This design was run with a modified .lib file in place of the original IHP SG13G2 PDK's. Gate delays, capacitances and power were changed (see the excerpt below), so these are not the results of the original IHP SG13G2. The PDK's .lef, .gds and wire RC files are unchanged.

## src/rtl/stream_mux_pkg.sv

```systemverilog
// Shared definitions for the N-input stream multiplexer.
// Mode encodings and a small width helper.
package stream_mux_pkg;

    localparam logic MODE_SEL = 1'b0;
    localparam logic MODE_RR  = 1'b1;

    function automatic int idx_w(input int n);
        int w;
        w = 1;
        while ((1 << w) < n) begin
            w = w + 1;
        end
        return w;
    endfunction

endpackage

```

## src/rtl/rr_arbiter_n.sv

```systemverilog
// Combinational round-robin arbiter.
// Picks the first requester at or after ptr, wrapping at N.
module rr_arbiter_n
    import stream_mux_pkg::*;
#(
    parameter  int N     = 4,
    localparam int SEL_W = $clog2(N)
) (
    input  logic [N-1:0]     req,
    input  logic [SEL_W-1:0] ptr,
    output logic [SEL_W-1:0] gnt_idx,
    output logic             gnt_any
);

    int   j;
    logic found;

    // Rotating first-one search starting at ptr
    always_comb begin
        gnt_idx = '0;
        gnt_any = |req;
        found   = 1'b0;
        j       = 0;
        for (int k = 0; k < N; k++) begin
            j = int'(ptr) + k;
            if (j >= N) begin
                j = j - N;
            end
            if (!found && req[j]) begin
                found   = 1'b1;
                gnt_idx = SEL_W'(j);
            end
        end
    end

endmodule

```

## src/rtl/stream_mux_n.sv

```systemverilog
// N-input valid/ready stream mux with one output register.
// Select is external (mode 0) or round-robin (mode 1).
module stream_mux_n
    import stream_mux_pkg::*;
#(
    parameter  int WIDTH = 32,
    parameter  int N     = 4,
    localparam int SEL_W = $clog2(N)
) (
    input  logic               clk,
    input  logic               rst_n,
    input  logic               mode,
    input  logic [SEL_W-1:0]   sel,
    input  logic [N-1:0]       in_valid,
    output logic [N-1:0]       in_ready,
    input  logic [N*WIDTH-1:0] in_data,
    output logic               out_valid,
    input  logic               out_ready,
    output logic [WIDTH-1:0]   out_data,
    output logic [SEL_W-1:0]   out_chan
);

    logic [SEL_W-1:0] ptr;
    logic [SEL_W-1:0] rr_idx;
    logic             rr_any;
    logic [SEL_W-1:0] grant;
    logic             grant_valid;
    logic             sel_ok;
    logic             load_ok;
    logic             xfer;

    rr_arbiter_n #(
        .N (N)
    ) u_arb (
        .req     (in_valid),
        .ptr     (ptr),
        .gnt_idx (rr_idx),
        .gnt_any (rr_any)
    );

    assign load_ok = !out_valid || out_ready;
    assign sel_ok  = (int'(sel) < N);

    // Mode mux between external select and arbiter
    always_comb begin
        grant       = sel;
        grant_valid = 1'b0;
        if (mode == MODE_RR) begin
            grant       = rr_idx;
            grant_valid = rr_any;
        end else if (sel_ok) begin
            grant_valid = in_valid[sel];
        end
    end

    assign xfer = load_ok && grant_valid;

    // One-hot ready toward the granted channel only
    always_comb begin
        in_ready = '0;
        for (int i = 0; i < N; i++) begin
            in_ready[i] = xfer && (grant == SEL_W'(i));
        end
    end

    // Output register: load, drain or hold
    always_ff @(posedge clk or negedge rst_n) begin
        if (!rst_n) begin
            out_valid <= 1'b0;
            out_data  <= '0;
            out_chan  <= '0;
        end else if (xfer) begin
            out_valid <= 1'b1;
            out_data  <= in_data[int'(grant)*WIDTH +: WIDTH];
            out_chan  <= grant;
        end else if (out_ready) begin
            out_valid <= 1'b0;
        end
    end

    // Round-robin pointer advances past each RR grant
    always_ff @(posedge clk or negedge rst_n) begin
        if (!rst_n) begin
            ptr <= '0;
        end else if (xfer && mode == MODE_RR) begin
            if (int'(grant) == N - 1) begin
                ptr <= '0;
            end else begin
                ptr <= grant + 1'b1;
            end
        end
    end

endmodule
```

## config.mk

```make
export PLATFORM = ihp-sg13g2
export DESIGN_NAME = stream_mux_n
export DESIGN_NICKNAME = d
export VERILOG_FILES = /design/src/rtl/stream_mux_pkg.sv /design/src/rtl/rr_arbiter_n.sv /design/src/rtl/stream_mux_n.sv
export SDC_FILE = /design/constraint.sdc
export NUM_CORES = 1
export LEC_CHECK = 0
export ABC_AREA = 1
export BUFFER_PORTS_ARGS = -buffer_cell sg13g2_buf_2
export CAP_MARGIN = 20
export CELL_PAD_IN_SITES_DETAIL_PLACEMENT = 0
export CELL_PAD_IN_SITES_GLOBAL_PLACEMENT = 1
export CORE_MARGIN = 18
export CORE_UTILIZATION = 37
export DETAILED_ROUTE_END_ITERATION = 6
export GPL_TIMING_DRIVEN = 0
export LIB_FILES = /design/modified/sg13g2_stdcell_typ_1p20V_25C.lib
export PLACE_DENSITY_LB_ADDON = 0.2
export RECOVER_POWER = 100
export SYNTH_ARGS = -nofsm -noshare
export SYNTH_HDL_FRONTEND = slang
export SYNTH_SLANG_ARGS = --single-unit
export TNS_END_PERCENT = 20
```

## constraint.sdc

```tcl
create_clock -name clk -period 5.7 [get_ports clk]
set_input_delay 1.14 -clock clk [delete_from_list [all_inputs] [get_ports clk]]
set_output_delay 1.14 -clock clk [all_outputs]
set_load 0.02 [all_outputs]
```

## ihp-sg13g2_excerpts/config.mk

```make
# From ihp-sg13g2/config.mk (excerpt)
# The design's config.mk overrides what is set with ?=.
export DONT_USE_CELLS += \
sg13g2_lgcp_1 \
sg13g2_sighold \
sg13g2_slgcp_1 \
sg13g2_dfrbp_2
export MIN_ROUTING_LAYER    ?= Metal2
export MAX_ROUTING_LAYER    ?= Metal5
```

## ihp-sg13g2_excerpts/tech.lef

```lef
# From ihp-sg13g2/lef/sg13g2_tech.lef (excerpt)
LAYER Metal2
  TYPE ROUTING ;
  DIRECTION VERTICAL ;
  PITCH 0.48 ;
  WIDTH 0.20 ;
END Metal2
LAYER Metal3
  TYPE ROUTING ;
  DIRECTION HORIZONTAL ;
  PITCH 0.42 ;
  WIDTH 0.20 ;
END Metal3
LAYER Metal4
  TYPE ROUTING ;
  DIRECTION VERTICAL ;
  PITCH 0.48 ;
  WIDTH 0.20 ;
END Metal4
LAYER Metal5
  TYPE ROUTING ;
  DIRECTION HORIZONTAL ;
  PITCH 0.42 ;
  WIDTH 0.20 ;
END Metal5
# From ihp-sg13g2/lef/sg13g2_stdcell.lef (excerpt)
SITE CoreSite
  CLASS CORE ;
  SIZE 0.48 BY 3.78 ;
END CoreSite
```

## ihp-sg13g2_excerpts/setRC.tcl

```tcl
# From ihp-sg13g2/setRC.tcl (excerpt)
# kohm/um and pF/um, for estimates until the routed wires are extracted.
set_layer_rc -layer Metal2 -resistance 2.53519E-03 -capacitance 1.69121E-04
set_layer_rc -layer Metal3 -resistance 1.54329E-03 -capacitance 1.82832E-04
set_layer_rc -layer Metal4 -resistance 6.31424E-04 -capacitance 1.66454E-04
set_layer_rc -layer Metal5 -resistance 6.84051E-04 -capacitance 8.57431E-05
set_wire_rc -signal -resistance 2.07259E-03 -capacitance 1.73072E-04
set_wire_rc -clock -resistance 2.48603E-03 -capacitance 1.44812E-04
```

## ihp-sg13g2_excerpts/modified/cells.lib

```liberty
/* modified .lib: these are not the original PDK's values */
/* An excerpt, not the whole library; the values are the modified ones that the flow read. Cells:
   for some kinds of gate, the type with the most instances after synthesis. It also covers part of
   the worst setup path after synthesis. Delay tables are given for some arcs of that path, cut to
   the rows and columns near its slews and loads. The other tables are samples, cut to their first
   index points. Everything else is left out. */
/* /design/modified/sg13g2_stdcell_typ_1p20V_25C.lib (modified) */
library (sg13g2_stdcell_typ_1p20V_25C) {
  delay_model : table_lookup;
  capacitive_load_unit (1,pf);
  leakage_power_unit : "1pW";
  time_unit : "1ns";
  voltage_unit : "1V";
  input_threshold_pct_fall : 50;
  input_threshold_pct_rise : 50;
  nom_voltage : 1.2;
  output_threshold_pct_fall : 50;
  output_threshold_pct_rise : 50;
  slew_lower_threshold_pct_fall : 20;
  slew_lower_threshold_pct_rise : 20;
  slew_upper_threshold_pct_fall : 80;
  slew_upper_threshold_pct_rise : 80;
  power_lut_template (POWER_7x7ds1) {
    variable_1 : input_transition_time;
    variable_2 : total_output_net_capacitance;
  }
  lu_table_template (TIMING_DELAY_7x7ds1) {
    variable_1 : input_net_transition;
    variable_2 : total_output_net_capacitance;
  }
  power_lut_template (passive_POWER_7x1ds1) {
    variable_1 : input_transition_time;
  }
  cell (sg13g2_a21oi_1) {
    area : 9.072;
    cell_leakage_power : 152.254;
    pin (Y) {
      direction : "output";
      function : "!((A1*A2)+B1)";
      timing () {
        related_pin : "A2";
        timing_sense : negative_unate;
        timing_type : combinational;
        cell_fall (TIMING_DELAY_7x7ds1) {
          index_1 ("0.0186, 0.0966");
          index_2 ("0.001, 0.0234");
          values ( \
            "0.0498481, 0.157597", \
            "0.0826787, 0.200165" \
          );
        }
      }
      internal_power () {
        related_pin : "B1";
        rise_power (POWER_7x7ds1) {
          index_1 ("0.0186, 0.0966, 0.174");
          index_2 ("0.001, 0.0234");
          values ( \
            "0.00207249, 0.002486", \
            "0.00201756, 0.00225601", \
            "0.00215988, 0.00218527" \
          );
        }
      }
    }
    pin (A1) {
      direction : "input";
      capacitance : 0.00286322;
    }
    pin (A2) {
      direction : "input";
      capacitance : 0.00289702;
    }
    pin (B1) {
      direction : "input";
      capacitance : 0.00273438;
    }
  }
  cell (sg13g2_and3_1) {
    area : 12.7008;
    cell_leakage_power : 137.862;
    pin (X) {
      direction : "output";
      function : "(A*B*C)";
      timing () {
        related_pin : "A";
        timing_sense : positive_unate;
        timing_type : combinational;
        cell_rise (TIMING_DELAY_7x7ds1) {
          index_1 ("0.0186, 0.0966");
          index_2 ("0.001, 0.0234");
          values ( \
            "0.0907994, 0.167163", \
            "0.122917, 0.199796" \
          );
        }
      }
    }
    pin (A) {
      direction : "input";
      capacitance : 0.00190179;
    }
    pin (B) {
      direction : "input";
      capacitance : 0.00188581;
    }
    pin (C) {
      direction : "input";
      capacitance : 0.00189186;
    }
  }
  cell (sg13g2_buf_1) {
    area : 7.2576;
    cell_leakage_power : 92.6663;
    pin (X) {
      direction : "output";
      function : "A";
    }
    pin (A) {
      direction : "input";
      capacitance : 0.00194652;
    }
  }
  cell (sg13g2_buf_8) {
    area : 23.5872;
    pin (X) {
      direction : "output";
      function : "A";
      timing () {
        related_pin : "A";
        timing_sense : positive_unate;
        timing_type : combinational;
        cell_rise (TIMING_DELAY_7x7ds1) {
          index_1 ("0.0186, 0.0966, 0.174");
          index_2 ("0.001, 0.1872");
          values ( \
            "0.0703967, 0.162176", \
            "0.118035, 0.211296", \
            "0.149028, 0.244763" \
          );
        }
        cell_fall (TIMING_DELAY_7x7ds1) {
          index_1 ("0.0186, 0.0966");
          index_2 ("0.001, 0.1872");
          values ( \
            "0.0794314, 0.162016", \
            "0.126249, 0.210358" \
          );
        }
      }
    }
    pin (A) {
      direction : "input";
      capacitance : 0.00736657;
    }
  }
  cell (sg13g2_dfrbpq_1) {
    area : 48.9888;
    cell_leakage_power : 428.833;
    pin (Q) {
      direction : "output";
      function : "IQ";
      timing () {
        related_pin : "CLK";
        timing_sense : non_unate;
        timing_type : rising_edge;
        cell_rise (TIMING_DELAY_7x7ds1) {
          index_1 ("0.0186, 0.0966");
          index_2 ("0.001, 0.0234, 0.039");
          values ( \
            "0.142244, 0.201616, 0.241034", \
            "0.176434, 0.236329, 0.275852" \
          );
        }
      }
    }
    pin (CLK) {
      direction : "input";
      capacitance : 0.00274198;
      internal_power () {
        rise_power (passive_POWER_7x1ds1) {
          index_1 ("0.0186, 0.0966");
          values ( \
            "0.013698, 0.013219" \
          );
        }
      }
    }
    pin (D) {
      direction : "input";
      capacitance : 0.00140542;
    }
    pin (RESET_B) {
      direction : "input";
      capacitance : 0.00503579;
    }
    ff (IQ,IQN) {
      clear : "RESET_B'";
      clocked_on : "CLK";
      next_state : "D";
    }
  }
  cell (sg13g2_inv_1) {
    area : 5.4432;
    cell_leakage_power : 78.124;
    pin (Y) {
      direction : "output";
      function : "!(A)";
      timing () {
        related_pin : "A";
        timing_sense : negative_unate;
        timing_type : combinational;
        cell_rise (TIMING_DELAY_7x7ds1) {
          index_1 ("0.0186, 0.0966");
          index_2 ("0.001, 0.0234");
          values ( \
            "0.0246776, 0.101876", \
            "0.0478001, 0.152855" \
          );
        }
      }
    }
    pin (A) {
      direction : "input";
      capacitance : 0.0030395;
    }
  }
  cell (sg13g2_mux2_1) {
    area : 18.144;
    cell_leakage_power : 204.461;
    pin (X) {
      direction : "output";
      function : "(!S*A0)+(S*A1)";
      timing () {
        related_pin : "A0";
        timing_sense : positive_unate;
        timing_type : combinational;
        cell_rise (TIMING_DELAY_7x7ds1) {
          index_1 ("0.0186, 0.0966");
          index_2 ("0.001, 0.0234, 0.039");
          values ( \
            "0.0738744, 0.139909, 0.181417", \
            "0.107082, 0.173428, 0.215026" \
          );
        }
      }
    }
    pin (A0) {
      direction : "input";
      capacitance : 0.00222444;
    }
    pin (A1) {
      direction : "input";
      capacitance : 0.00230769;
    }
    pin (S) {
      direction : "input";
      capacitance : 0.00404025;
    }
  }
  cell (sg13g2_nand2_1) {
    area : 7.2576;
    pin (Y) {
      direction : "output";
      function : "!(A*B)";
      timing () {
        related_pin : "B";
        timing_sense : negative_unate;
        timing_type : combinational;
        cell_fall (TIMING_DELAY_7x7ds1) {
          index_1 ("0.0186, 0.0966");
          index_2 ("0.001, 0.0234");
          values ( \
            "0.0525913, 0.192263", \
            "0.0895416, 0.24759" \
          );
        }
      }
    }
    pin (A) {
      direction : "input";
      capacitance : 0.00268391;
    }
    pin (B) {
      direction : "input";
      capacitance : 0.00276965;
    }
  }
  cell (sg13g2_nand3_1) {
    area : 9.072;
    cell_leakage_power : 75.8508;
    pin (Y) {
      direction : "output";
      function : "!(A*B*C)";
    }
    pin (A) {
      direction : "input";
      capacitance : 0.00267819;
    }
    pin (B) {
      direction : "input";
      capacitance : 0.00279883;
    }
    pin (C) {
      direction : "input";
      capacitance : 0.00277063;
    }
  }
  cell (sg13g2_nor2_1) {
    area : 7.2576;
    cell_leakage_power : 80.4358;
    pin (Y) {
      direction : "output";
      function : "!(A+B)";
      timing () {
        related_pin : "B";
        timing_sense : negative_unate;
        timing_type : combinational;
        cell_rise (TIMING_DELAY_7x7ds1) {
          index_1 ("0.0966, 0.174");
          index_2 ("0.001, 0.0234, 0.039");
          values ( \
            "0.0938925, 0.327133, 0.472343", \
            "0.113785, 0.380683, 0.527966" \
          );
        }
      }
    }
    pin (A) {
      direction : "input";
      capacitance : 0.00328393;
    }
    pin (B) {
      direction : "input";
      capacitance : 0.00315258;
    }
  }
  cell (sg13g2_o21ai_1) {
    area : 9.072;
    cell_leakage_power : 143.103;
    pin (Y) {
      direction : "output";
      function : "!((A1+A2)*B1)";
      timing () {
        related_pin : "A1";
        timing_sense : negative_unate;
        timing_type : combinational;
        cell_rise (TIMING_DELAY_7x7ds1) {
          index_1 ("0.0186, 0.0966, 0.174");
          index_2 ("0.001, 0.0234, 0.039");
          values ( \
            "0.0875624, 0.292951, 0.433589", \
            "0.124906, 0.335402, 0.47641", \
            "0.149188, 0.371732, 0.513257" \
          );
        }
      }
    }
    pin (A1) {
      direction : "input";
      capacitance : 0.0032704;
    }
    pin (A2) {
      direction : "input";
      capacitance : 0.00324038;
    }
    pin (B1) {
      direction : "input";
      capacitance : 0.00311334;
    }
  }
  cell (sg13g2_or2_1) {
    area : 9.072;
    pin (X) {
      direction : "output";
      function : "(A+B)";
      timing () {
        related_pin : "A";
        timing_sense : positive_unate;
        timing_type : combinational;
        cell_fall (TIMING_DELAY_7x7ds1) {
          index_1 ("0.0186, 0.0966, 0.174");
          index_2 ("0.001, 0.0234");
          values ( \
            "0.0843828, 0.143212", \
            "0.1111, 0.170678", \
            "0.129761, 0.190871" \
          );
        }
      }
    }
    pin (A) {
      direction : "input";
      capacitance : 0.00182687;
    }
    pin (B) {
      direction : "input";
      capacitance : 0.00169987;
    }
  }
  cell (sg13g2_or3_1) {
    area : 12.7008;
    cell_leakage_power : 151.185;
    pin (X) {
      direction : "output";
      function : "(A+B+C)";
      internal_power () {
        related_pin : "C";
        rise_power (POWER_7x7ds1) {
          index_1 ("0.0186, 0.0966");
          index_2 ("0.001, 0.0234");
          values ( \
            "0.00533373, 0.00576054", \
            "0.00507202, 0.00539008" \
          );
        }
      }
    }
    pin (A) {
      direction : "input";
      capacitance : 0.00191973;
    }
    pin (B) {
      direction : "input";
      capacitance : 0.00187045;
    }
    pin (C) {
      direction : "input";
      capacitance : 0.00177828;
    }
  }
}
```

(results with the modified .lib)
# Word-level counts from Yosys, hierarchy flattened
# Cells that the tools add are included.
# word_totals
ramBits	0
n_memories	0
output_inout_bits	39
inputBits	138
reg_bits	37
latch_bits	0
rom_bits	0
elab_cells	73
# classes
shift	1
n_mux	30
n_addsub	8
eq_ne	4
n_reduce_logical	17
order_cmp	9
n_mul	0
div_mod_pow	0
bitwise	0
# ops
op	count
32-bit by 4-bit less-than comparator with 1-bit output (second input constant)	4
32-bit two-way mux	4
128-bit by 8-bit indexed part select with 32-bit output	1
32-bit by 4-bit >= comparator with 1-bit output (second input constant)	3
32-bit by 4-bit subtractor with 32-bit output (second input constant)	3
1-bit two-way mux	15
2-bit two-way mux	6
1-bit binary-select mux with 2-bit select	5
1-bit logical AND	9
2-bit by 2-bit adder with 3-bit output (second input constant)	2
2-bit by 1-bit == test with 1-bit output (second input constant)	2
2-bit == test (second input constant)	2
1-bit logical NOT	4
4-bit OR reduction	1
2-bit by 3-bit subtractor with 4-bit output (second input constant)	1
2-bit by 1-bit adder with 3-bit output (second input constant)	1
2-bit by 3-bit >= comparator with 1-bit output (second input constant)	1
2-bit by 3-bit less-than comparator with 1-bit output (second input constant)	1
2-bit by 1-bit adder with 2-bit output (second input constant)	1
2-bit logical NOT	1
2-bit nonzero test	1
1-bit logical OR	1

# Logic depth before layout (Yosys ltp)
# depth
ltp_word	18
mapped_depth	15
depth_no_buf	13

# By module
# Synthesis repeated with hierarchy kept, for this count alone.
# hier_totals
hier_cells	577
hier_area_um2	7292.1
# by_module_without_submodules
mod	instances	area_each_um2	seq_area_each_um2	cells_per_inst
stream_mux_n	1	6853.0	1812.6	531
rr_arbiter_n	1	439.1	0.0	46

# Least setup slack after synthesis
# No wires, ideal clock.
# synth_path
kind	in2out
startpoint	input in_valid[1]
endpoint	output in_ready[2]
t_required_ps	4560
setup_slack_ps	2048
path_stages	11
path_buffers	3
t_arrival_ps	2512
cell_sequence	nand2_1 -> a21oi_1 -> or2_1 -> buf_8 -> nor2_1 -> a21oi_2 -> a21oi_2 -> buf_8 -> buf_2 -> nand2_1 -> nor2_1
# synth_between
elab_chain_cells	16
elab_cells_between_ends	33
classes_between	1 x eq/ne; 23 x mux; 9 x reduce/logical
# synth_rtl
element	line_no	source
from (decl)	stream_mux_n.sv:14	input logic [N-1:0] in_valid,
1-bit binary-select mux with 2-bit select	rr_arbiter_n.sv:29	if (!found && req[j]) begin
1-bit two-way mux (not written as such) (2 in a row)	rr_arbiter_n.sv:29	
1-bit two-way mux	rr_arbiter_n.sv:29	
1-bit logical NOT	rr_arbiter_n.sv:29	
1-bit logical AND	rr_arbiter_n.sv:29	
1-bit two-way mux	rr_arbiter_n.sv:29	
1-bit logical NOT	rr_arbiter_n.sv:29	
1-bit logical AND	rr_arbiter_n.sv:29	
1-bit two-way mux	rr_arbiter_n.sv:29	
1-bit logical NOT	rr_arbiter_n.sv:29	
1-bit logical AND	rr_arbiter_n.sv:29	
2-bit two-way mux	rr_arbiter_n.sv:29	
2-bit two-way mux	stream_mux_n.sv:48	if (mode == MODE_RR) begin
2-bit == test	stream_mux_n.sv:62	in_ready[i] = xfer && (grant == SEL_W'(i));
1-bit logical AND *	stream_mux_n.sv:62	
to (decl)	stream_mux_n.sv:15	output logic [N-1:0] in_ready,
# Mark *: on every way between the ends. The rest lies on a longest branch, timed or not. The select of a mux whose other input is x is not followed.

# Final worst setup path
# layout_path
startpoint	input in_valid[1]
endpoint	output in_ready[1]
# layout_between
elab_chain_cells	16
elab_cells_between_ends	33
classes_between	1 x eq/ne; 23 x mux; 9 x reduce/logical
# layout_rtl
element	line_no
1-bit binary-select mux with 2-bit select	rr_arbiter_n.sv:29
1-bit two-way mux (not written as such) (2 in a row)	rr_arbiter_n.sv:29
1-bit two-way mux	rr_arbiter_n.sv:29
1-bit logical NOT	rr_arbiter_n.sv:29
1-bit logical AND	rr_arbiter_n.sv:29
1-bit two-way mux	rr_arbiter_n.sv:29
1-bit logical NOT	rr_arbiter_n.sv:29
1-bit logical AND	rr_arbiter_n.sv:29
1-bit two-way mux	rr_arbiter_n.sv:29
1-bit logical NOT	rr_arbiter_n.sv:29
1-bit logical AND	rr_arbiter_n.sv:29
2-bit two-way mux	rr_arbiter_n.sv:29
2-bit two-way mux	stream_mux_n.sv:48
2-bit by 1-bit == test with 1-bit output	stream_mux_n.sv:62
1-bit logical AND *	stream_mux_n.sv:62
# Marked as above.

# The excerpt's cells in the synthesized netlist
# synth_cell_usage
cell	count	area_um2
a21oi_1	69	626.0
inv_1	61	332.0
or3_1	53	673.1
nand3_1	44	399.2
nor2_1	42	304.8
dfrbpq_1	37	1812.6
and3_1	33	419.1
nand2_1	15	108.9
buf_1	13	94.3
buf_8	6	141.5
o21ai_1	6	54.4
or2_1	4	36.3
mux2_1	3	54.4
other types (14)	37	451.7
all cells	423	5508.5

# Cell delays on the worst setup path before layout
# No wires, ideal clock.
# synth_launch
kind	in2out
port_arrival_ns	1.1400
# synth_path_arcs
cell	pins	edges	input_transition_ns	fanout	load_cap_pF	cell_delay_ns
nand2_1	B->Y	fall->rise	0.0000	2	0.0058	0.0497
a21oi_1	A2->Y	rise->fall	0.0543	2	0.0050	0.0850
or2_1	A->X	fall->fall	0.0618	1	0.0072	0.1157
buf_8	A->X	fall->fall	0.0372	5	0.0155	0.0970
nor2_1	A->Y	fall->rise	0.0278	1	0.0055	0.1144
a21oi_2	A1->Y	rise->fall	0.1160	1	0.0056	0.0908
a21oi_2	A1->Y	fall->rise	0.0600	2	0.0136	0.1075
buf_8	A->X	rise->rise	0.0960	10	0.0289	0.1316
buf_2	A->X	rise->rise	0.0393	10	0.0292	0.1377
nand2_1	B->Y	rise->fall	0.0884	3	0.0092	0.1426
nor2_1	B->Y	fall->rise	0.1095	1	0.0200	0.2998
# synth_path_end
t_arrival_ns	2.5119
t_required_ns	4.5600
setup_slack_ns	2.0481

(results with the modified .lib)
==> metrics.md <==
| Metric | Value |
|---|---|
| Initial drt markers | 202 |
| Max-slew headroom | 85.5% |
| Largest cells by area after synthesis | dfrbpq_1 33%, or3_1 12%, a21oi_1 11% |
| Reg2reg setup slack | 2.37 ns |
| Synth top area share | 32.9% |
| Commonest cells in the netlist | 69 x a21oi_1, 61 x inv_1, 53 x or3_1 |
| Via Count | 3652 |
| Hold crit path type | reg2reg |
| Synthesis-to-finish area growth | 33.9% |
| Final Cycle Share | 84.2% |
| CP Launch Type | primary input |
| Max-fanout violation count | 0 |
| DR vias/cell | 5.62 |
| CTS tree | done |
| RSZ-0062 raised after global routing | no |
| Reg2reg start | ptr[0]$_DFFE_PN0P_ |
| Fin nets | 787 |
| Syn Nets | 561 |
| DRT antenna net count | 0 |
| Final Critical Period | 4.80 ns |
| Post-synthesis sequential area ratio | 32.9% |
| Reg2reg path depth | 18 |
| Synthesized area per cell | 13.0 um^2 |
| Die Area | 25000 um^2 |
| Clk Latency, worst-skew pair | 0.29 ns |
| Post-CTS Setup Bufs | 0 |
| Critical path type | in2out |
| Yosys warning total | 1 |
| Kind of end point of the critical path | output pin |
| DRT Wirelength | 20100 um |
| Endpoints failing hold | 0 |
| Routability cong. | 0.570 |
| Pin count of the biggest net entering global routing | 9 |
| Crit path DAT | 3.66 ns |
| Hold Path Depth | 1 |
| Cell Area, Placed | 7390 um^2 |
| Maximum vdd drop | 2530 uV |
| Yosys cell types | 27 |
| Leak | 544 nW |
| Diodes inserted | 0 |
| IO buf count | 176 |
| Num rows | 32 |
| Maximum clock insertion buffer count | 2 |
| Worst Hold Launch | out_chan[0]$_DFFE_PN0P_ |
| # Taps | 0 |
| Clock root cell | buf_4 |
| DRC | 0 |
| Setup TNS | 0 ns |
| Routed len/inst | 30.9 um |
| Critical path fanouts, max | 8 |
| Share of layout cells above drive strength 1 | 25.4% |
| Initial antenna violation count | 0 |
| Gr ovfl total | 0 |
| Clock Skews | 0.00442 ns |
| Gr usage total | 10.9% |
| CTS Buf Count | 9 |
| DRT Pass-1 Iters | 4 |
| Status | complete, no violations |
| Synth Cell Area | 5510 um^2 |
| Fillers | 992 |
| Die width | 158 um |
| Post-cts hold buffer count | 0 |
| Setup violators final | 0 |
| H-tree depth | 3 |
| Cells after synthesis | 423 |
| Reg-to-Reg End | out_data[1]$_DFFE_PN0P_ |
| Initial core utilization | 37.5% |
| Core area | 14700 um^2 |
| Final HPWL DP | 16700 um |
| PD cells | 209 nW/um^2 |
| Flop and latch count out of synthesis | 37 |
| Post-route cell area | 7370 um^2 |
| Worst-margin pin slew | 0.363 ns |
| Req. time, crit path | 4.56 ns |
| Global-route wire length before repair | 29000 um |
| CTS resizes | 0 |
| F_max | 208 MHz |
| Number of global-route vias before repair | 3832 |
| Number of max-cap violations | 0 |
| Clk sink count | 37 |
| Slew Viols, Final | 0 |
| Ys flop type | dfrbpq_1 |
| Die Y-Extent | 158 um |
| Count leader, synth | a21oi_1 |
| Worst-path clk slew | 0.06 ns |
| Largest area contributor in the netlist | dfrbpq_1 |
| Hold Path End | out_chan[0]$_DFFE_PN0P_ |
| I/O pins | 177 |
## worst max-delay path by stage
stage                       end  slack, ns  depth (start not counted)        start
CTS                 in_ready[3]       1.00                         16  in_valid[1]
finish              in_ready[1]       0.90                         16  in_valid[1]
detailed placement  in_ready[3]       1.03                         16  in_valid[1]
global route        in_ready[1]       0.63                         16  in_valid[1]
global placement    in_ready[2]       1.68                         13  in_valid[1]
floorplan           in_ready[2]       2.05                         11  in_valid[1]
## layer usage
metal / GRT usage (%) / wire length, um / up-vias
Metal1: - / - / 1889
Metal2: 26.9 / 10500 / 1674
Metal3: 17.5 / 8980 / 87
Metal4: 0.0923 / 584 / 2
Metal5: 0 / 7 / -
## critical path: stages
cell and delay [ns]:
buf_1 0.11, nand2_1 0.11, nand2_1 0.12, nor2_1 0.23, nand2_1 0.14, a21oi_1 0.11
or2_1 0.07, a21oi_1 0.08, buf_1 0.12, buf_1 0.20, nor2_1 0.38, buf_8 0.21
buf_1 0.29, nand2_1 0.15, inv_1 0.06, buf_2 0.14
## registers in the layout, summed over array words and instances (netlist names)
name and flops:
ptr 2, out_valid 1, out_chan 2, out_data 32
## layout make-up
cell class              instances  area [um^2]  area share (%)
plain buffers                  34          381            5.17
clock buffers                   9          131            1.77
clock inverters                 3         16.3           0.221
inverters                      65          368            5.00
multi-input cells             287         2860            38.8
flip-flops and latches         37         1810            24.6
repair buffers                215         1810            24.5
## cells in the final DEF, fill, tap and decap left out, types with 3 or more instances in the layout
master / synthesis / layout
a21oi_1: 69 / 71
and3_1: 33 / 33
buf_1: 13 / 100
buf_2: 10 / 141
buf_4: 4 / 11
buf_8: 6 / 4
dfrbpq_1: 37 / 37
inv_1: 61 / 66
mux2_1: 3 / 3
nand2_1: 15 / 15
nand2_2: 4 / 4
nand3_1: 44 / 44
nor2_1: 42 / 46
o21ai_1: 6 / 6
or2_1: 4 / 4
or3_1: 53 / 53
## stage by stage
step                utilization (%)  power, W  cells  hold WS (ns)  worst slack (ns)
detailed placement             50.3   0.00146    638         0.287              1.03
finish                         50.2   0.00154    650         0.296             0.900
CTS                            51.3   0.00160    650         0.302              1.00
global route                   50.2   0.00164    650         0.320             0.628
floorplan                         -   0.00113    423         0.328              2.05
global placement               48.4   0.00140    599         0.282              1.68
## logic make-up after synthesis
logic type | after synthesis | synth area share [%]
buf+inv | 99 | 14.8
simple gates | 204 | 37.8
mux | 3 | 0.988
compound gates | 80 | 13.6
flops | 37 | 32.9
## report_power, final
group	total, W	internal (W)	switching (W)
Combinational	0.000730	0.000319	0.000410
Sequential	0.000667	0.000630	0.0000370
Clock	0.000142	0.0000716	0.0000695
(Power assumes the default switching activity.)
